`config.mk`:
```
export PLATFORM = ihp-sg13g2
export DESIGN_NAME = hall98_fetch_decode_flat
export DESIGN_NICKNAME = d
export VERILOG_FILES = /design/src/rtl/hall98_pkg.sv /design/src/rtl/hall98_fetch_decode_if.sv /design/src/rtl/hall98_prefetch_fifo.sv /design/src/rtl/hall98_fetch_decode.sv /design/src/flat_wrapper.sv
export SDC_FILE = /design/constraint.sdc
export NUM_CORES = 1
export LEC_CHECK = 0
export ABC_AREA = 1
export ABC_CLOCK_PERIOD_IN_PS = 2200
export BUFFER_PORTS_ARGS = -buffer_cell sg13g2_buf_2
export CAP_MARGIN = 20
export CORE_ASPECT_RATIO = 0.7
export CORE_MARGIN = 17
export CORE_UTILIZATION = 58
export CTS_CLUSTER_DIAMETER = 30
export CTS_CLUSTER_SIZE = 8
export DETAILED_ROUTE_END_ITERATION = 8
export GPL_ROUTABILITY_DRIVEN = 0
export GPL_TIMING_DRIVEN = 0
export PLACE_DENSITY = 0.93
export SLEW_MARGIN = 20
export SYNTH_ARGS = -nofsm -noshare
export SYNTH_HDL_FRONTEND = slang
export SYNTH_HIERARCHICAL = 1
export SYNTH_SLANG_ARGS = --single-unit
```
`constraint.sdc`:
```
create_clock -name iclock -period 2.2 [get_ports iclock]
set_clock_uncertainty 0.05 [all_clocks]
set_input_delay 0 -clock iclock [delete_from_list [all_inputs] [get_ports iclock]]
set_output_delay 0 -clock iclock [all_outputs]
set_load 0.05 [all_outputs]
```
`src/rtl/hall98_pkg.sv`:
```
// Shared definitions for the HALL98 fetch/decode front end: opcode and register
// encodings, instruction field positions, fetch FSM states.
package hall98_pkg;

    localparam logic [1:0] OP_MUL = 2'b00;
    localparam logic [1:0] OP_ADD = 2'b01;
    localparam logic [1:0] OP_MOV = 2'b10;
    localparam logic [1:0] OP_SUB = 2'b11;

    localparam logic [2:0] REG_H = 3'd1;
    localparam logic [2:0] REG_A = 3'd2;
    localparam logic [2:0] REG_L = 3'd3;
    localparam logic [2:0] REG_N = 3'd4;

    localparam int OP_HI    = 31;
    localparam int OP_LO    = 30;
    localparam int HALT_BIT = 29;
    localparam int RE_HI    = 28;
    localparam int RE_LO    = 26;
    localparam int N_HI     = 25;
    localparam int N_LO     = 0;

    typedef enum logic [1:0] {
        ST_IDLE,
        ST_FETCH,
        ST_DRAIN,
        ST_HALT
    } fetch_state_t;

    // Halt bit is consumed at push time, so a buffered entry carries only these fields.
    typedef struct packed {
        logic [1:0]  op;
        logic [2:0]  re;
        logic [25:0] n;
    } fifo_entry_t;

    function automatic logic entry_is_legal(input fifo_entry_t e);
        logic re_ok;
        logic n_ok;
        re_ok = (e.re >= REG_H) && (e.re <= REG_N);
        n_ok  = (e.n >= 26'(REG_H)) && (e.n <= 26'(REG_N));
        entry_is_legal = re_ok && ((e.op == OP_MOV) || n_ok);
    endfunction

endpackage

```
`src/rtl/hall98_fetch_decode_if.sv`:
```
// Instruction-memory read port and execute-stage operand bus of the HALL98 front end.
// HALL98_FD_ILLEGAL_CHK_EN adds the illegal-word pulse.
interface hall98_fetch_decode_if #(
    parameter int AW = 8
);
    logic          imem_req;
    logic [AW-1:0] imem_addr;
    logic          imem_ack;
    logic [31:0]   imem_rdata;

    logic          issue_ready;
    logic          sw1;
    logic          sw2;
    logic          flag;
    logic [31:0]   re;
    logic [31:0]   n;
    logic          issue_valid;
`ifdef HALL98_FD_ILLEGAL_CHK_EN
    logic          illegal;

    modport master (
        output imem_req, imem_addr,
        input  imem_ack, imem_rdata, issue_ready,
        output sw1, sw2, flag, re, n, issue_valid, illegal
    );
    modport slave (
        input  imem_req, imem_addr,
        output imem_ack, imem_rdata, issue_ready,
        input  sw1, sw2, flag, re, n, issue_valid, illegal
    );
`else
    modport master (
        output imem_req, imem_addr,
        input  imem_ack, imem_rdata, issue_ready,
        output sw1, sw2, flag, re, n, issue_valid
    );
    modport slave (
        input  imem_req, imem_addr,
        output imem_ack, imem_rdata, issue_ready,
        input  sw1, sw2, flag, re, n, issue_valid
    );
`endif
endinterface

```
`src/rtl/hall98_prefetch_fifo.sv`:
```
// Prefetch buffer: DEPTH x W circular FIFO with occupancy count; push and pop
// in the same cycle are accepted even when full.
module hall98_prefetch_fifo #(
    parameter int DEPTH = 4,
    parameter int W     = 32
) (
    input  logic                   iclock,
    input  logic                   irst,
    input  logic                   push,
    input  logic [W-1:0]           wdata,
    input  logic                   pop,
    output logic [W-1:0]           rdata,
    output logic                   full,
    output logic                   empty,
    output logic [$clog2(DEPTH):0] count
);
    localparam int PW = $clog2(DEPTH);
    localparam int CW = PW + 1;

    logic [W-1:0]  mem [DEPTH];
    logic [PW-1:0] wr_ptr;
    logic [PW-1:0] rd_ptr;
    logic          do_push;
    logic          do_pop;

    assign full    = (count == CW'(DEPTH));
    assign empty   = (count == '0);
    assign do_pop  = pop && !empty;
    assign do_push = push && (!full || do_pop);
    assign rdata   = mem[rd_ptr];

    always_ff @(posedge iclock) begin
        if (do_push) begin
            mem[wr_ptr] <= wdata;
        end
    end

    always_ff @(posedge iclock or posedge irst) begin
        if (irst) begin
            wr_ptr <= '0;
            rd_ptr <= '0;
            count  <= '0;
        end else begin
            if (do_push) wr_ptr <= wr_ptr + 1'b1;
            if (do_pop)  rd_ptr <= rd_ptr + 1'b1;
            case ({do_push, do_pop})
                2'b10:   count <= count + 1'b1;
                2'b01:   count <= count - 1'b1;
                default: count <= count;
            endcase
        end
    end

endmodule

```
`src/rtl/hall98_fetch_decode.sv`:
```
// HALL98 front end: fetches words into the prefetch FIFO and issues decoded operands.
// HALL98_FD_ILLEGAL_CHK_EN enables dropping of undecodable words with an illegal pulse.
//
//   state    | meaning
//   ---------+--------------------------------------------------------------
//   ST_IDLE  | after reset; waits for start
//   ST_FETCH | requesting words while the FIFO has room
//   ST_DRAIN | halt word fetched; issuing what was buffered ahead of it
//   ST_HALT  | FIFO empty, halted=1; start re-enters FETCH
module hall98_fetch_decode
    import hall98_pkg::*;
#(
    parameter int AW    = 8,
    parameter int DEPTH = 4
) (
    input  logic                  iclock,
    input  logic                  irst,
    input  logic                  start,
    input  logic [AW-1:0]         start_pc,
    hall98_fetch_decode_if.master bus,
    output logic                  halted,
    output logic [AW-1:0]         pc_out
);
    localparam int CW = $clog2(DEPTH) + 1;

    fetch_state_t  state;
    fetch_state_t  state_nx;
    logic [AW-1:0] pc;
    logic          accept;
    logic          halt_word;
    logic          push_req;
    logic          avail;
    logic          take;
    logic          bypass;
    logic          fifo_push;
    logic          fifo_pop;
    logic          fifo_full;
    logic          fifo_empty;
    logic [CW-1:0] fifo_count;
    fifo_entry_t   in_entry;
    fifo_entry_t   head;
    fifo_entry_t   src;

    // Only one request is ever outstanding, so the FIFO only needs one free slot.
    assign bus.imem_req  = (state == ST_FETCH) && !fifo_full;
    assign bus.imem_addr = pc;
    assign pc_out        = pc;
    assign halted        = (state == ST_HALT);

    assign accept      = bus.imem_req && bus.imem_ack;
    assign halt_word   = accept && bus.imem_rdata[HALT_BIT];
    assign push_req    = accept && !halt_word;
    assign in_entry.op = bus.imem_rdata[OP_HI:OP_LO];
    assign in_entry.re = bus.imem_rdata[RE_HI:RE_LO];
    assign in_entry.n  = bus.imem_rdata[N_HI:N_LO];

    // An arriving word bypasses an empty FIFO to meet the one-cycle ack-to-issue latency.
    assign avail     = push_req || !fifo_empty;
    assign take      = avail && (bus.issue_ready || !bus.issue_valid);
    assign bypass    = take && fifo_empty;
    assign fifo_push = push_req && !bypass;
    assign fifo_pop  = take && !fifo_empty;
    assign src       = fifo_empty ? in_entry : head;

    hall98_prefetch_fifo #(
        .DEPTH (DEPTH),
        .W     ($bits(fifo_entry_t))
    ) u_fifo (
        .iclock (iclock),
        .irst   (irst),
        .push   (fifo_push),
        .wdata  (in_entry),
        .pop    (fifo_pop),
        .rdata  (head),
        .full   (fifo_full),
        .empty  (fifo_empty),
        .count  (fifo_count)
    );

    always_ff @(posedge iclock or posedge irst) begin
        if (irst) begin
            state <= ST_IDLE;
        end else begin
            state <= state_nx;
        end
    end

    always_comb begin
        state_nx = state;
        case (state)
            ST_IDLE:  if (start)              state_nx = ST_FETCH;
            ST_FETCH: if (halt_word)          state_nx = ST_DRAIN;
            ST_DRAIN: if (fifo_count == '0)   state_nx = ST_HALT;
            ST_HALT:  if (start)              state_nx = ST_FETCH;
            default:                          state_nx = ST_IDLE;
        endcase
    end

    always_ff @(posedge iclock or posedge irst) begin
        if (irst) begin
            pc <= '0;
        end else if (start && ((state == ST_IDLE) || (state == ST_HALT))) begin
            pc <= start_pc;
        end else if (accept) begin
            pc <= pc + 1'b1;
        end
    end

    always_ff @(posedge iclock or posedge irst) begin
        if (irst) begin
            bus.sw1         <= 1'b0;
            bus.sw2         <= 1'b0;
            bus.flag        <= 1'b1;
            bus.re          <= '0;
            bus.n           <= '0;
            bus.issue_valid <= 1'b0;
`ifdef HALL98_FD_ILLEGAL_CHK_EN
            bus.illegal     <= 1'b0;
`endif
        end else begin
`ifdef HALL98_FD_ILLEGAL_CHK_EN
            bus.illegal <= 1'b0;
`endif
            if (take) begin
`ifdef HALL98_FD_ILLEGAL_CHK_EN
                if (!entry_is_legal(src)) begin
                    bus.issue_valid <= 1'b0;
                    bus.flag        <= 1'b1;
                    bus.illegal     <= 1'b1;
                end else begin
                    {bus.sw1, bus.sw2} <= src.op;
                    bus.re             <= 32'(src.re);
                    bus.n              <= 32'(src.n);
                    bus.issue_valid    <= 1'b1;
                    bus.flag           <= 1'b0;
                end
`else
                {bus.sw1, bus.sw2} <= src.op;
                bus.re             <= 32'(src.re);
                bus.n              <= 32'(src.n);
                bus.issue_valid    <= 1'b1;
                bus.flag           <= 1'b0;
`endif
            end else if (bus.issue_ready) begin
                bus.issue_valid <= 1'b0;
                bus.flag        <= 1'b1;
            end
        end
    end

endmodule
```
`src/flat_wrapper.sv`:
```
// flat-port wrapper written by rule: the top's interface ports become plain ports
module hall98_fetch_decode_flat import hall98_pkg::*;
#(
    parameter int AW    = 8,
    parameter int DEPTH = 4
)
  (iclock, irst, start, start_pc, halted, pc_out, bus_imem_req, bus_imem_addr, bus_imem_ack, bus_imem_rdata, bus_issue_ready, bus_sw1, bus_sw2, bus_flag, bus_re, bus_n, bus_issue_valid);
  hall98_fetch_decode_if #(.AW(AW)) bus_i ();
  input  logic iclock;
  input  logic irst;
  input  logic start;
  input  logic [AW-1:0] start_pc;
  output logic halted;
  output logic [AW-1:0] pc_out;
  output wire logic [$bits(bus_i.imem_req)-1:0] bus_imem_req;
  output wire logic [$bits(bus_i.imem_addr)-1:0] bus_imem_addr;
  input wire logic [$bits(bus_i.imem_ack)-1:0] bus_imem_ack;
  input wire logic [$bits(bus_i.imem_rdata)-1:0] bus_imem_rdata;
  input wire logic [$bits(bus_i.issue_ready)-1:0] bus_issue_ready;
  output wire logic [$bits(bus_i.sw1)-1:0] bus_sw1;
  output wire logic [$bits(bus_i.sw2)-1:0] bus_sw2;
  output wire logic [$bits(bus_i.flag)-1:0] bus_flag;
  output wire logic [$bits(bus_i.re)-1:0] bus_re;
  output wire logic [$bits(bus_i.n)-1:0] bus_n;
  output wire logic [$bits(bus_i.issue_valid)-1:0] bus_issue_valid;
  assign bus_imem_req = bus_i.imem_req;
  assign bus_imem_addr = bus_i.imem_addr;
  assign bus_i.imem_ack = bus_imem_ack;
  assign bus_i.imem_rdata = bus_imem_rdata;
  assign bus_i.issue_ready = bus_issue_ready;
  assign bus_sw1 = bus_i.sw1;
  assign bus_sw2 = bus_i.sw2;
  assign bus_flag = bus_i.flag;
  assign bus_re = bus_i.re;
  assign bus_n = bus_i.n;
  assign bus_issue_valid = bus_i.issue_valid;
  hall98_fetch_decode #(.AW(AW), .DEPTH(DEPTH)) u_core (.iclock(iclock), .irst(irst), .start(start), .start_pc(start_pc), .bus(bus_i), .halted(halted), .pc_out(pc_out));
endmodule
```
### Yosys cells after proc, flatten, opt, wreduce, memory -nomap -nowiden

Memory sizes are Yosys's and may differ from the RTL's.
Cells that the tools add are included.

* add/sub/neg operators: 5
* multiply operators: 0
* divide/modulo/power cells: 0
* order comparisons: 0
* eq/ne operators: 9
* shift-type cells: 0
* multiplexer cells: 14
* bitwise logic cells: 0
* reduce and logical (&&, ||, !) cells: 27

Operator list (number)
* 31-bit two-way mux: 1
* 8-bit two-way mux: 2
* 1-bit logical AND: 11
* 8-bit by 1-bit adder with 8-bit output (second input constant): 1
* 2-bit == test (second input constant): 3
* 1-bit two-way mux: 6
* 2-bit two-way mux: 3
* 2-bit by 1-bit != test with 1-bit output (second input constant): 3
* 2-bit case mux with 3 select lines: 1
* 3-bit case mux with 2 select lines: 1
* 2-bit nonzero test: 3
* 1-bit logical NOT: 5
* 2-bit by 1-bit adder with 2-bit output (second input constant): 2
* 2-bit by 1-bit == test with 1-bit output (second input constant): 2
* 1-bit logical OR: 4
* 3-bit by 1-bit adder with 3-bit output (second input constant): 1
* 3-bit == test (second input constant): 1
* 3-bit logical NOT: 1
* 3-bit AND reduction: 1
* 3-bit by 1-bit subtractor with 3-bit output (second input constant): 1
* 2-bit logical NOT: 1
* 2-bit OR reduction: 1

* register bits: 50
* latch bits: 0
* memory bits (writable): 124
* memory bits (read-only): 0
* input bits: 45
* output and inout port bits: 86
* memories: 1

Memory list
* u_core.u_fifo.mem: depth 4, width 31, read ports 1, clocked after memory_dff 0, write ports 1, RTL line hall98_prefetch_fifo.sv:20 `logic [W-1:0] mem [DEPTH];`

### Logic depth before layout (Yosys ltp)

Gate-level depths: netlist (run 1).

* depth after elaboration: 15
* depth in mapped cells: 15
* gate-level depth less buffers: 11

### Cells and area by module

The synthesis (run 1) kept the hierarchy.

Modules (own cells, without submodules)
* hall98_prefetch_fifo: times used 1, cells an instance 658, area each 11298.9 µm², sequential area each 6417.5 µm²
* hall98_fetch_decode: times used 1, cells an instance 310, area each 4470.5 µm², sequential area each 2106.5 µm²

### Least setup slack after synthesis (run 1)

OpenSTA, ideal clock, no wires.

* path kind: register to register
* start point: register u_core.u_fifo.count[0]
* end point: memory u_core/u_fifo/mem[3][0] in the netlist's numbering
* setup time: 0.126 ns
* data arrival time: 1.464 ns
* setup slack: 0.559 ns
* stages on the path, launching flop included: 15
* period minus slack after synthesis: 1.641 ns
* cells stage by stage: dfrbpq_1 > inv_1 > nand2_1 > nor2_1 > buf_1 > buf_1 > a21oi_1 > inv_8 > nand3_1 > nand2_2 > nor2_2 > nand2_2 > buf_8 > buf_16 > o21ai_1

* elaborated cells between the ends (all ways): 20
* those cells by class: eq/ne: 1; mux: 2; reduce/logical: 17

RTL lines
* start, declared: RTL line hall98_prefetch_fifo.sv:15 `output logic [$clog2(DEPTH):0] count`
* start signal, assigned: RTL line hall98_prefetch_fifo.sv:47 `2'b10: count <= count + 1'b1;`
* start signal, assigned: RTL line hall98_prefetch_fifo.sv:48 `2'b01: count <= count - 1'b1;`
* start signal, assigned: RTL line hall98_prefetch_fifo.sv:49 `default: count <= count;`
* 3-bit logical NOT *: RTL line hall98_prefetch_fifo.sv:27 `assign empty = (count == '0);`
* net u_core.fifo_empty: RTL line hall98_fetch_decode.sv:38 `logic fifo_empty;`
* 1-bit logical NOT *: RTL line hall98_fetch_decode.sv:58, hall98_fetch_decode.sv:62
* 1-bit logical OR: RTL line hall98_fetch_decode.sv:58 `assign avail = push_req || !fifo_empty;`
* 1-bit logical AND: RTL line hall98_fetch_decode.sv:59 `assign take = avail && (bus.issue_ready || !bus.issue_valid);`
* 1-bit logical AND *: RTL line hall98_fetch_decode.sv:62 `assign fifo_pop = take && !fifo_empty;`
* net u_core.fifo_pop: RTL line hall98_fetch_decode.sv:36 `logic fifo_pop;`
* 1-bit logical AND *: RTL line hall98_prefetch_fifo.sv:28 `assign do_pop = pop && !empty;`
* 1-bit logical OR *: RTL line hall98_prefetch_fifo.sv:29 `assign do_push = push && (!full || do_pop);`
* 1-bit logical AND *: RTL line hall98_prefetch_fifo.sv:29
* 1-bit two-way mux *: RTL line hall98_prefetch_fifo.sv:33 `if (do_push) begin`
* 1-bit two-way mux (not written as such) *: RTL line hall98_prefetch_fifo.sv:34 `mem[wr_ptr] <= wdata;`
* end, declared: RTL line hall98_prefetch_fifo.sv:20

The timed path passes the listed nets; every way through them passes the cells marked *.

### Worst setup path in the final report (run 1)

* start point: register u_core.u_fifo.count[0]
* end point: memory u_core/u_fifo/mem[1][11] in the netlist's numbering

Same word-level chain as after synthesis.

==> results of run 1 <==
[cell usage after synthesis, types with 2 or more instances]
cell type  count  area (um2)
inv_1         62         337
a22oi_1       36         391
buf_1         70         508
a21oi_1       76         689
dfrbpq_1     174        8520
o21ai_1      192        1740
nor2_1        13        94.3
nand2_1      241        1750
nand2_2        7        76.2
nor2b_1        3        27.2
nor2_2         2        21.8
buf_8         25         590
nand3_1        5        45.4
xnor2_1        5        72.6
nand2b_1      33         299
buf_16        10         454
nor3_1         4        36.3
[stage by stage]
stage | power, W | cell area, um2 | cells
final | 0.0152 | 20700 | 1400
after floorplan | 0.00993 | 16900 | 1125
after CTS | 0.0149 | 20600 | 1397
after global placement | 0.0110 | 17800 | 1220
after detailed placement | 0.0114 | 18300 | 1287
after global routing | 0.0157 | 20700 | 1400
[sequential cells by signal (all words and copies together), names as in the netlist]
signal,cells
u_core/u_fifo/count,3
u_core/bus.imem_addr,8
u_core/bus.flag,1
u_core/bus.sw2,1
u_core/state,2
u_core/bus.re,3
u_core/bus.n,26
u_core/u_fifo/wr_ptr,2
u_core/bus.sw1,1
u_core/u_fifo/mem,124
u_core/u_fifo/rd_ptr,2
u_core/bus.issue_valid,1
[worst max-delay path by stage]
stage / startpoint / end / slack (ps) / cells past startpoint
final: u_core/u_fifo/count[0]$_DFFE_PP0P_ / u_core/u_fifo/mem[1][11]$_DFFE_PP_ / 140 / 16
after global routing: u_core/u_fifo/count[0]$_DFFE_PP0P_ / u_core/u_fifo/mem[1][1]$_DFFE_PP_ / -9 / 16
after CTS: u_core/u_fifo/count[0]$_DFFE_PP0P_ / u_core/u_fifo/mem[3][5]$_DFFE_PP_ / 4 / 17
after detailed placement: u_core/u_fifo/count[0]$_DFFE_PP0P_ / u_core/u_fifo/mem[3][19]$_DFFE_PP_ / -50 / 17
after global placement: u_core/u_fifo/count[0]$_DFFE_PP0P_ / u_core/u_fifo/mem[3][10]$_DFFE_PP_ / 130 / 15
after floorplan: u_core/u_fifo/count[0]$_DFFE_PP0P_ / u_core/u_fifo/mem[3][0]$_DFFE_PP_ / 560 / 14
[report_power, final]
part	switching (W)	total, W	internal (W)
clock network	0.00111	0.00329	0.00218
logic	0.00321	0.00489	0.00168
registers	0.000600	0.00698	0.00638
total	0.00492	0.0152	0.0102
[cell type report]
| type | count | area (um2) |
|---|---|---|
| fillers | 943 | 5350 |
| clock inverters | 14 | 76.2 |
| plain buffers | 106 | 1560 |
| clock buffers | 49 | 1500 |
| tie cells | 159 | 1150 |
| multi-input cells | 621 | 5310 |
| inverters | 65 | 374 |
| repair buffers | 212 | 2190 |
| flip-flops and latches | 174 | 8520 |
[cells by family after synthesis]
group | Yosys count | synth area share [%]
flip-flops | 174 | 54.1
other | 2 | 0.0920
AND/OR/NAND/NOR | 311 | 15.1
buffers and inverters | 171 | 12.3
AO/OA/AOI/OAI | 305 | 18.0
XOR/XNOR | 5 | 0.460
[critical path: cells and delay by family, from the launching register on]
| kind | cells | cell delay, ps |
|---|---|---|
| AOI/OAI and AO/OA | 2 | 270 |
| buffers and inverters | 8 | 850 |
| DFF | 1 | 220 |
| and+or+nand+nor | 6 | 540 |
[cells in the final DEF (no fill, tap or decap), drive strengths merged]
cell type	instances
tiehi	124
buf	320
inv	79
nand4	1
o21ai	192
nand2b	33
dlygate4sd3	47
nand2	248
nor3	5
xnor2	5
nor2b	3
nor2	15
dfrbpq	174
nor4	1
a21oi	77
nand3	5
a22oi	36
tielo	35
[metal layers]
metal | vias to the layer above | share of wire, % | track usage [%]
Metal1 | 3981 | - | -
Metal2 | 3890 | 47 | 34.8
Metal3 | 740 | 40 | 20.0
Metal4 | 27 | 13 | 2.31
Metal5 | - | 0.63 | 0
[repair_timing]
| item | in CTS | in global routing |
|---|---|---|
| hold buffers | 47 | 0 |
| endpoints found under the hold margin | 175 | 0 |
| setup buffers | 0 | 3 |
| endpoints found under the setup margin | 112 | 105 |
| resized for setup | 5 | 21 |
| gates cloned | 0 | 0 |
| pin swaps | 0 | 3 |
==> out/metrics.yaml, run 1 <==
clockBufferDepth: 3
tritoncts: "done"
critPathKind: "flop to flop"
syn_avg_cell_area_um2: 16.3
r2r_cells: 16
cts_root_buffer: "buf_8"
setup_ws_ps: 136
netlist_area_um2: 15800
wl_metal4_um: 5220
timing.hold.ws_ps: 65.6
tns_ps: 0
grt_pass1_wl_um: 61700
cts.sinks: 174
finalSetupViolations: 0
antenna_found_initial: 0
status: "finished, violations left"
cts_buffers: 49
r2r_end: "u_core/u_fifo/mem[1][11]$_DFFE_PP_"
core-area_um2: 26000
place_ws_ps: -49.4
cts_max_level: 5
slowest_delay_ps: 220
timing.fmax_ghz: 0.485
start_util_pct: 60.6
relSlewSlack_pct: 84.5
die_y_um: 172
crit_path_start_kind: "flop"
wl_um: 41700
cp_max_fo: 8
yosysSeqAreaShare_pct: 54.1
worstSetupEndpointType: "flop"
hold_start: "bus_imem_ack"
wl_metal3_um: 16800
antenna_cells: 0
min_to: "u_core/bus.imem_addr[1]$_DFFE_PP0P_"
layout_worst_path_cycle_share_pct: 93.8
min_path_cells: 6
grt_pass1_vias: 8290
ant_nets: 0
area_delta_synth_final_pct: 31.2
tap_cells: 0
ir_drop_mv: 17.3
cpMaxStageDelayCell: "dfrbpq_1"
synth_cell_types: 27
reg2reg_slack_ps: 140
tightest_slew_ps: 388
drive_gt1_share_pct: 15.6
hold_violations: 0
crit_path_cell_trace: "inv_1, nand2_1, nor2_2, buf_2, buf_4, buf_1, a21oi_2, inv_8, nand3_1, nand2_2, nor2_2, nand2_2, buf_8, buf_8, buf_1, o21ai_1"
overflow: 0
leakagePower_nw: 526
utilization_pct: 79.5
drc_errors: 0
drv_cap: 0
metal2_length_um: 19400
period_needed_ps: 2060
cp.arrival_ps: 2240
first_pass_iters: 7
clkTransAtPathRegs_ps: 30
drv_fanout: 1
grt_max_degree: 17
die-area_um2: 39700
boundaryPins: 131
fin_nets: 1433
portBuffers: 95
syn-instance-count: 968
first_iter_violations: 924
dp_hpwl_um: 27300
ys.flop_type: "dfrbpq_1"
track_usage_pct: 13.7
rows: 35
reg2reg_from: "u_core/u_fifo/count[0]$_DFFE_PP0P_"
wl_per_cell_um: 29.8
powerDensity_nw_per_um2: 732
slew_violations: 0
hold_path_class: "input pin to flop"
violations: "fanout limit"
ys_seq_elements: 174
num_vias: 8638
ys_warn_count: 5
clock_latency_ps: 370
post_drt_via_cell_ratio: 6.17
critPathRequiredTime_ps: 2380
die_w_um: 231
(Power assumes the default switching activity.)
==> inputs of run 2 (changes only) <==
--- a/config.mk
+++ b/config.mk
@@ -5,19 +5,18 @@
 export SDC_FILE = /design/constraint.sdc
 export NUM_CORES = 1
 export LEC_CHECK = 0
-export ABC_AREA = 1
+export ABC_AREA = 0
 export ABC_CLOCK_PERIOD_IN_PS = 2200
 export BUFFER_PORTS_ARGS = -buffer_cell sg13g2_buf_2
-export CAP_MARGIN = 20
 export CORE_ASPECT_RATIO = 0.7
 export CORE_MARGIN = 17
-export CORE_UTILIZATION = 58
+export CORE_UTILIZATION = 57
 export CTS_CLUSTER_DIAMETER = 30
 export CTS_CLUSTER_SIZE = 8
 export DETAILED_ROUTE_END_ITERATION = 8
 export GPL_ROUTABILITY_DRIVEN = 0
 export GPL_TIMING_DRIVEN = 0
-export PLACE_DENSITY = 0.93
+export PLACE_DENSITY = 0.92
 export SLEW_MARGIN = 20
 export SYNTH_ARGS = -nofsm -noshare
 export SYNTH_HDL_FRONTEND = slang
==> run 2 against run 1 <==
  * The run still ends with fanout limit unresolved
  * Non-clock buffer count down 58
  * Maximum frequency down 0.94%
  * Via count down 39%
  * Power down 15%
  * Setup slack worse by 19 ps
  * Die area down 0.82%
  * Flip-flop and latch count unchanged
  * Critical path depth down 1
  * Critical path type unchanged
==> out/metrics.yaml, run 2 <==
first_iter_violations: 261  # was 924
core-area_um2: 25800  # was 26000 um2
p_total_w: 0.0129  # was 0.0152 W
cp.arrival_ps: 2280  # was 2240 ps
utilization_pct: 77.5  # was 79.5%
drive_gt1_share_pct: 20.1  # was 15.6%
layout_common_cells: "183 x mux2_1, 173 x dfrbpq_1, 124 x tiehi, 102 x buf_2, 75 x buf_1"  # was 241 x nand2_1, 192 x o21ai_1, 174 x dfrbpq_1, 124 x tiehi, 118 x buf_1
synth_cell_types: 33  # was 27
period_needed_ps: 2080  # was 2060 ps
p_int_w: 0.00967  # was 0.0102 W
finalSetupViolations: 0  # unchanged
synth-simple-area-share_pct: 3.55  # was 15.1%
metal2_length_um: 15300  # was 19400 um
tritoncts: "done"  # unchanged
largest_reg_flops: 124  # unchanged
crit_path_start_kind: "flop"  # unchanged
cts_buffers: 49  # unchanged
ir_drop_mv: 9.31  # was 17.3 mV
ant_nets: 0  # unchanged
cts_root_buffer: "buf_8"  # unchanged
grt_max_degree: 17  # unchanged
hold_violations: 0  # unchanged
yosysSeqAreaShare_pct: 55.6  # was 54.1%
slew_violations: 0  # unchanged
antenna_cells: 0  # unchanged
status: "finished, violations left"  # unchanged
ys.flop_type: "dfrbpq_1"  # unchanged
leakagePower_nw: 551  # was 526 nW
tap_cells: 0  # unchanged
syn-instance-count: 577  # was 968
synth_common_cells: "183 x mux2_1, 174 x dfrbpq_1, 54 x buf_1"  # was 241 x nand2_1, 192 x o21ai_1, 174 x dfrbpq_1
yosysMostFrequentCell: "mux2_1"  # was nand2_1
clkPwrFrac_pct: 24.9  # was 21.7%
power_frac_seq_pct: 46.4  # was 46.1%
post_drt_via_cell_ratio: 5.41  # was 6.17
drv_cap: 0  # unchanged
die_w_um: 230  # was 231 um
power.net_switching_w: 0.00327  # was 0.00492 W
reg2reg_slack_ps: 120  # was 140 ps
tightest_slew_ps: 421  # was 388 ps
top_register: "u_core/u_fifo/mem"  # unchanged
layoutNonFillerInstCount: 974  # was 1400
first_pass_iters: 4  # was 7
netlist_top_cells_area: "dfrbpq_1 56%, mux2_1 22%, mux4_1 7.7%"  # was dfrbpq_1 54%, nand2_1 11%, o21ai_1 11%
clock_latency_ps: 370  # about the same
combPwrFrac_pct: 28.7  # was 32.3%
synth_mux_area_share_pct: 29.7  # was 0%
cts_max_level: 5  # unchanged
synth.top_cell.area_share_pct: 55.6  # was 54.1%
critPathRequiredTime_ps: 2400  # was 2380 ps
start_util_pct: 59.4  # was 60.6%
hold_path_class: "input pin to flop"  # unchanged
clkTransAtPathRegs_ps: 30  # about the same
die_y_um: 171  # was 172 um
antenna_found_initial: 0  # unchanged
area_delta_synth_final_pct: 30.6  # was 31.2%
fin_nets: 1007  # was 1433
final_common_cell: "mux2_1"  # was nand2_1
switching_share_pct: 25.3  # was 32.5%
wl_per_cell_um: 28.7  # was 29.8 um
worstSetupEndpointType: "flop"  # unchanged
synth_xor_area_share_pct: 1.23  # was 0.460%
netlist_area_um2: 15300  # was 15800 um2
timing.fmax_ghz: 0.480  # was 0.485 GHz
num_vias: 5271  # was 8638
cp_max_fo: 8  # unchanged
track_usage_pct: 9.49  # was 13.7%
grt_pass1_vias: 5846  # was 8290
dp_hpwl_um: 20200  # was 27300 um
violations: "fanout limit"  # unchanged
placed_cells: 864  # was 1287
portBuffers: 95  # unchanged
wl_metal4_um: 327  # was 5220 um
ys_warn_count: 5  # unchanged
rsz0062_at_grt: "no"
synth_compound_area_share_pct: 1.25  # was 18.0%
layout_worst_path_cycle_share_pct: 94.7  # was 93.8%
clockBufferDepth: 3  # unchanged
syn_avg_cell_area_um2: 26.6  # was 16.3 um2
cts.sinks: 174  # unchanged
wl_metal3_um: 12400  # was 16800 um
powerDensity_nw_per_um2: 646  # was 732 nW/um2
rows: 35  # unchanged
synth_comb_area_leader: "multiplexers"  # was compound AO/OA/AOI/OAI gates
drv_fanout: 1  # unchanged
boundaryPins: 131  # unchanged
die-area_um2: 39400  # was 39700 um2
critPathKind: "flop to flop"  # unchanged
relSlewSlack_pct: 83.2  # was 84.5%
drc_errors: 0  # unchanged
yosys.area.top_type: "dfrbpq_1"  # unchanged
ys_seq_elements: 174  # unchanged
grt_pass1_wl_um: 42700  # was 61700 um
wl_um: 28000  # was 41700 um
overflow: 0  # unchanged
==> run 2: cell count changes after synthesis, sizes merged, moves of 5 or more <==
cell    previous run  this run
o21ai            192         4
mux4               0        31
inv               65        10
nand2b            33         5
nand2            248         4
xnor2              5        10
buf              106        83
a21oi             77        14
mux2               0       186
a22oi             36         1
==> run 2: through the flow <==
stage	instance area [um2]	worst slack (ps)	TNS (ps)	hold slack, ps
global route	20000	1.48	0	94.5
floorplan	16500	506	0	22.0
detailed placement	17600	-342	-19240	106
CTS	20000	0.706	0	97.4
global placement	17300	161	0	107
finish	20000	117	0	110
==> run 2: power by group through the flow <==
stage / registers (W) / clock network, W / logic [W]
floorplan: 0.00649 / 0 / 0.00219
global placement: 0.00600 / 0 / 0.00346
CTS: 0.00600 / 0.00323 / 0.00371
global route: 0.00607 / 0.00339 / 0.00394
finish: 0.00600 / 0.00322 / 0.00371
detailed placement: 0.00603 / 0 / 0.00359
==> run 2: final timing paths <==
path | end | start | cells past startpoint
worst max-delay path | u_core/u_fifo/mem[0][4]$_DFFE_PP_ | u_core/u_fifo/count[1]$_DFFE_PP0P_ | 15
worst min-delay path | u_core/bus.imem_addr[2]$_DFFE_PP0P_ | bus_imem_ack | 7
worst max register to register | u_core/u_fifo/mem[0][4]$_DFFE_PP_ | u_core/u_fifo/count[1]$_DFFE_PP0P_ | 15
worst min register to register | u_core/bus.flag$_DFFE_PP1P_ | u_core/bus.flag$_DFFE_PP1P_ | 2
max in group asynchronous | u_core/bus.flag$_DFFE_PP1P_ | irst | 6
min in group asynchronous | u_core/u_fifo/count[1]$_DFFE_PP0P_ | irst | 3
==> run 2: logic make-up (layout without fill, tap and decap cells) <==
| kind of cell | count (synthesis) | after routing |
|---|---|---|
| other cells | 2 | 159 |
| compound gates | 20 | 20 |
| mux | 217 | 217 |
| xor+xnor | 13 | 13 |
| flops | 174 | 174 |
| simple gates | 58 | 58 |
| buf+inv | 93 | 333 |
==> run 2: worst max-delay path, cell delays in order, from the launching register on <==
cell	delay (ps)
dfrbpq_2	210
buf_16	80
nor2_2	30
and2_1	90
nand3b_1	120
buf_4	100
buf_2	110
or3_2	210
nor2b_2	80
buf_4	110
buf_4	110
nand4_1	160
buf_8	140
buf_16	80
buf_4	120
mux2_1	160
==> run 2: timing repair <==
item	in CTS	in global routing
endpoints found under the hold margin	175	0
hold buffers	46	0
setup buffers	0	1
endpoints found under the setup margin	115	91
pin swaps	1	2
resized for setup	17	12
==> run 2: per-layer routing <==
metal / global-route usage, % / share of wire (%)
Metal3: 15.5 / 44
Metal4: 0.112 / 1.2
Metal5: 0 / 0.11
Metal2: 23.2 / 55
==> run 2: layout make-up <==
class,count,area (um2)
clock buffers,49,1500
plain buffers,83,1270
fillers,932,5810
tie cells,159,1150
multi-input cells,308,5490
clock inverters,14,76.2
repair buffers,177,1960
inverters,10,54.4
flip-flops and latches,174,8530
==> inputs of run 3 (changes only) <==
--- a/config.mk
+++ b/config.mk
@@ -6,17 +6,17 @@
 export NUM_CORES = 1
 export LEC_CHECK = 0
 export ABC_AREA = 0
-export ABC_CLOCK_PERIOD_IN_PS = 2200
+export ABC_CLOCK_PERIOD_IN_PS = 1700
 export BUFFER_PORTS_ARGS = -buffer_cell sg13g2_buf_2
 export CORE_ASPECT_RATIO = 0.7
 export CORE_MARGIN = 17
-export CORE_UTILIZATION = 57
+export CORE_UTILIZATION = 52
 export CTS_CLUSTER_DIAMETER = 30
 export CTS_CLUSTER_SIZE = 8
 export DETAILED_ROUTE_END_ITERATION = 8
 export GPL_ROUTABILITY_DRIVEN = 0
 export GPL_TIMING_DRIVEN = 0
-export PLACE_DENSITY = 0.92
+export PLACE_DENSITY = 0.89
 export SLEW_MARGIN = 20
 export SYNTH_ARGS = -nofsm -noshare
 export SYNTH_HDL_FRONTEND = slang
==> constraint.sdc (replaced) <==
create_clock -name iclock -period 1.7 [get_ports iclock]
set_clock_uncertainty 0.05 [all_clocks]
set_input_delay 0 -clock iclock [delete_from_list [all_inputs] [get_ports iclock]]
set_output_delay 0 -clock iclock [all_outputs]
set_load 0.05 [all_outputs]
==> run 3 against run 2 <==
  * The flow finishes with violations (fanout limit, setup timing)
  * Cell area up 4.6%
  * Routed wire length up 6.3%
  * Register-to-register slack worse by 170 ps
  * First-iteration DRC count up 26%
  * Global-route usage down 0.18 points
  * Worst hold slack worse by 41 ps
==> out/metrics.yaml, run 3 (synthesized netlist as in run 2, its figures left out) <==
status: "finished, violations left"  # unchanged
violations: "fanout limit, setup timing"  # was fanout limit
grt_pass1_vias: 5930  # was 5846
post_drt_via_cell_ratio: 5.47  # was 5.41
cts_max_level: 5  # unchanged
path_delay_family: "simple AND/OR/NAND/NOR gates"  # was buffers and inverters
die_y_um: 178  # was 171 um
setup_ws_ps: -56.5  # was 117 ps
critPathKind: "flop to flop"  # unchanged
wl_metal3_um: 12800  # was 12400 um
cp_max_fo: 8  # unchanged
powerDensity_nw_per_um2: 810  # was 646 nW/um2
portBuffers: 95  # unchanged
first_iter_violations: 329  # was 261
cpMaxStageDelayCell: "dfrbpq_2"  # unchanged
timing.fmax_ghz: 0.569  # was 0.480 GHz
largest_reg_flops: 124  # unchanged
cts_root_buffer: "buf_8"  # unchanged
wl_um: 29700  # was 28000 um
first_pass_iters: 4  # unchanged
finalSetupViolations: 59  # was 0
drc_errors: 0  # unchanged
clkTransAtPathRegs_ps: 30  # about the same
fin_nets: 1038  # was 1007
final_common_cell: "mux2_1"  # unchanged
relSlewSlack_pct: 82.5  # was 83.2%
hold_violations: 0  # unchanged
clockBufferDepth: 3  # unchanged
tap_cells: 0  # unchanged
num_vias: 5500  # was 5271
antenna_found_initial: 0  # unchanged
critPathBufInv: 7  # was 8
wl_metal4_um: 607  # was 327 um
p_total_w: 0.0170  # was 0.0129 W
place_ws_ps: -839  # was -342 ps
drv_fanout: 1  # unchanged
crit_path_cell_trace: "buf_8, nor2_2, and2_2, nand3b_1, buf_4, or3_2, nor2b_2, buf_1, and4_1, buf_8, buf_16, buf_16, buf_16, mux2_1"  # was buf_16, nor2_2, and2_1, nand3b_1, buf_4, buf_2, or3_2, nor2b_2, buf_4, buf_4, nand4_1, buf_8, buf_16, buf_4, mux2_1
drv_cap: 0  # unchanged
tightest_slew_ps: 439  # was 421 ps
slew_violations: 0  # unchanged
metal2_length_um: 16300  # was 15300 um
track_usage_pct: 9.31  # was 9.49%
boundaryPins: 131  # unchanged
wl_per_cell_um: 29.6  # was 28.7 um
layout_common_cells: "183 x mux2_1, 172 x dfrbpq_1, 124 x tiehi, 105 x buf_2, 89 x buf_1"  # was 183 x mux2_1, 173 x dfrbpq_1, 124 x tiehi, 102 x buf_2, 75 x buf_1
leakagePower_nw: 694  # was 551 nW
utilization_pct: 73.1  # was 77.5%
critPathRequiredTime_ps: 1900  # was 2400 ps
drive_gt1_share_pct: 22.2  # was 20.1%
cts.sinks: 174  # unchanged
die-area_um2: 42500  # was 39400 um2
cp.arrival_ps: 1960  # was 2280 ps
tritoncts: "done"  # unchanged
clock_latency_ps: 370  # about the same
grt_pass1_wl_um: 44300  # was 42700 um
hold_path_class: "input pin to flop"  # unchanged
period_needed_ps: 1760  # was 2080 ps
dp_hpwl_um: 20700  # was 20200 um
core-area_um2: 28700  # was 25800 um2
die_w_um: 239  # was 230 um
ant_nets: 0  # unchanged
crit_path_frequent_cell: "buf_16"  # was buf_4
grt_max_degree: 17  # unchanged
area_delta_synth_final_pct: 36.6  # was 30.6%
start_util_pct: 53.5  # was 59.4%
ir_drop_mv: 14.4  # was 9.31 mV
slowest_delay_ps: 190  # was 210 ps
layout_worst_path_cycle_share_pct: 103  # was 94.7%
worstSetupEndpointType: "flop"  # unchanged
crit_path_start_kind: "flop"  # unchanged
overflow: 0  # unchanged
top_register: "u_core/u_fifo/mem"  # unchanged
rsz0062_at_grt: "yes"  # was no
rows: 37  # was 35
cts_buffers: 49  # unchanged
antenna_cells: 0  # unchanged
[run 3: cell types whose count changed in the layout (fill, tap and decap cells not counted), sizes merged]
cell / delta
buf: +33
dlygate4sd3: -2
[run 3: worst register-to-register path, delay by kind of cell, from the launching register on]
family                 cells  stage delay [ps]
AND/OR/NAND/NOR            6              660
multiplexers               1              160
buffers and inverters      7              570
flip-flops                 1              190
[run 3: through the flow]
step | TNS [ps] | cell area [um2] | std cells | hold slack (ps)
2_1_floorplan | 0 | 16500 | 734 | 22.0
3_3_place_gp | -39180 | 17300 | 829 | 102
3_5_place_dp | -90180 | 17600 | 865 | 106
4_1_cts | -13600 | 20800 | 995 | -210
5_1_grt | -11600 | 21000 | 1005 | 80.5
6_report | -922 | 21000 | 1005 | 69.3
[run 3: final timing paths]
kind | start | endpoint | depth (start not counted) | slack (ps)
setup reg to reg | u_core/u_fifo/count[0]$_DFFE_PP0P_ | u_core/u_fifo/mem[3][23]$_DFFE_PP_ | 14 | -60
min in group asynchronous | irst | u_core/u_fifo/rd_ptr[1]$_DFFE_PP0P_ | 3 | 350
hold / removal | bus_imem_ack | u_core/bus.issue_valid$_DFFE_PP0P_ | 6 | 70
hold reg to reg | u_core/bus.flag$_DFFE_PP1P_ | u_core/bus.flag$_DFFE_PP1P_ | 2 | 250
max in group asynchronous | irst | u_core/bus.n[18]$_DFFE_PP0P_ | 6 | 600
setup / recovery | u_core/u_fifo/count[0]$_DFFE_PP0P_ | u_core/u_fifo/mem[3][23]$_DFFE_PP_ | 14 | -60
[run 3: area by class of cell]
class                      count  area, um2
sequential                   174       8530
tie                          159       1150
clock buffer                  49       1500
fill                        1096       7700
inverter                      10       54.4
timing repair buffer         211       2930
multi-input combinational    308       5520
clock inverter                14       76.2
buffer                        80       1200
[run 3: timing repair]
| action | in CTS | in global routing |
|---|---|---|
| hold buffers | 43 | 1 |
| setup buffers | 25 | 13 |
| endpoints found under the hold margin | 174 | 5 |
| resized for setup | 82 | 24 |
| pin swaps | 9 | 7 |
| setup endpoints to repair | 159 | 156 |
| cloned | 0 | 0 |
[run 3: power breakdown]
group	internal (W)	switching, W	total, W
Clock	0.00282	0.00136	0.00418
Sequential	0.00728	0.000479	0.00776
Combinational	0.00258	0.00247	0.00505
[run 3: per-layer routing]
| metal | part of all wire, % | up-vias | track usage (%) |
|---|---|---|---|
| Metal5 | 0.087 | - | 0 |
| Metal3 | 43 | 86 | 14.7 |
| Metal1 | - | 2893 | - |
| Metal4 | 2.0 | 2 | 0.116 |
| Metal2 | 55 | 2519 | 23.5 |
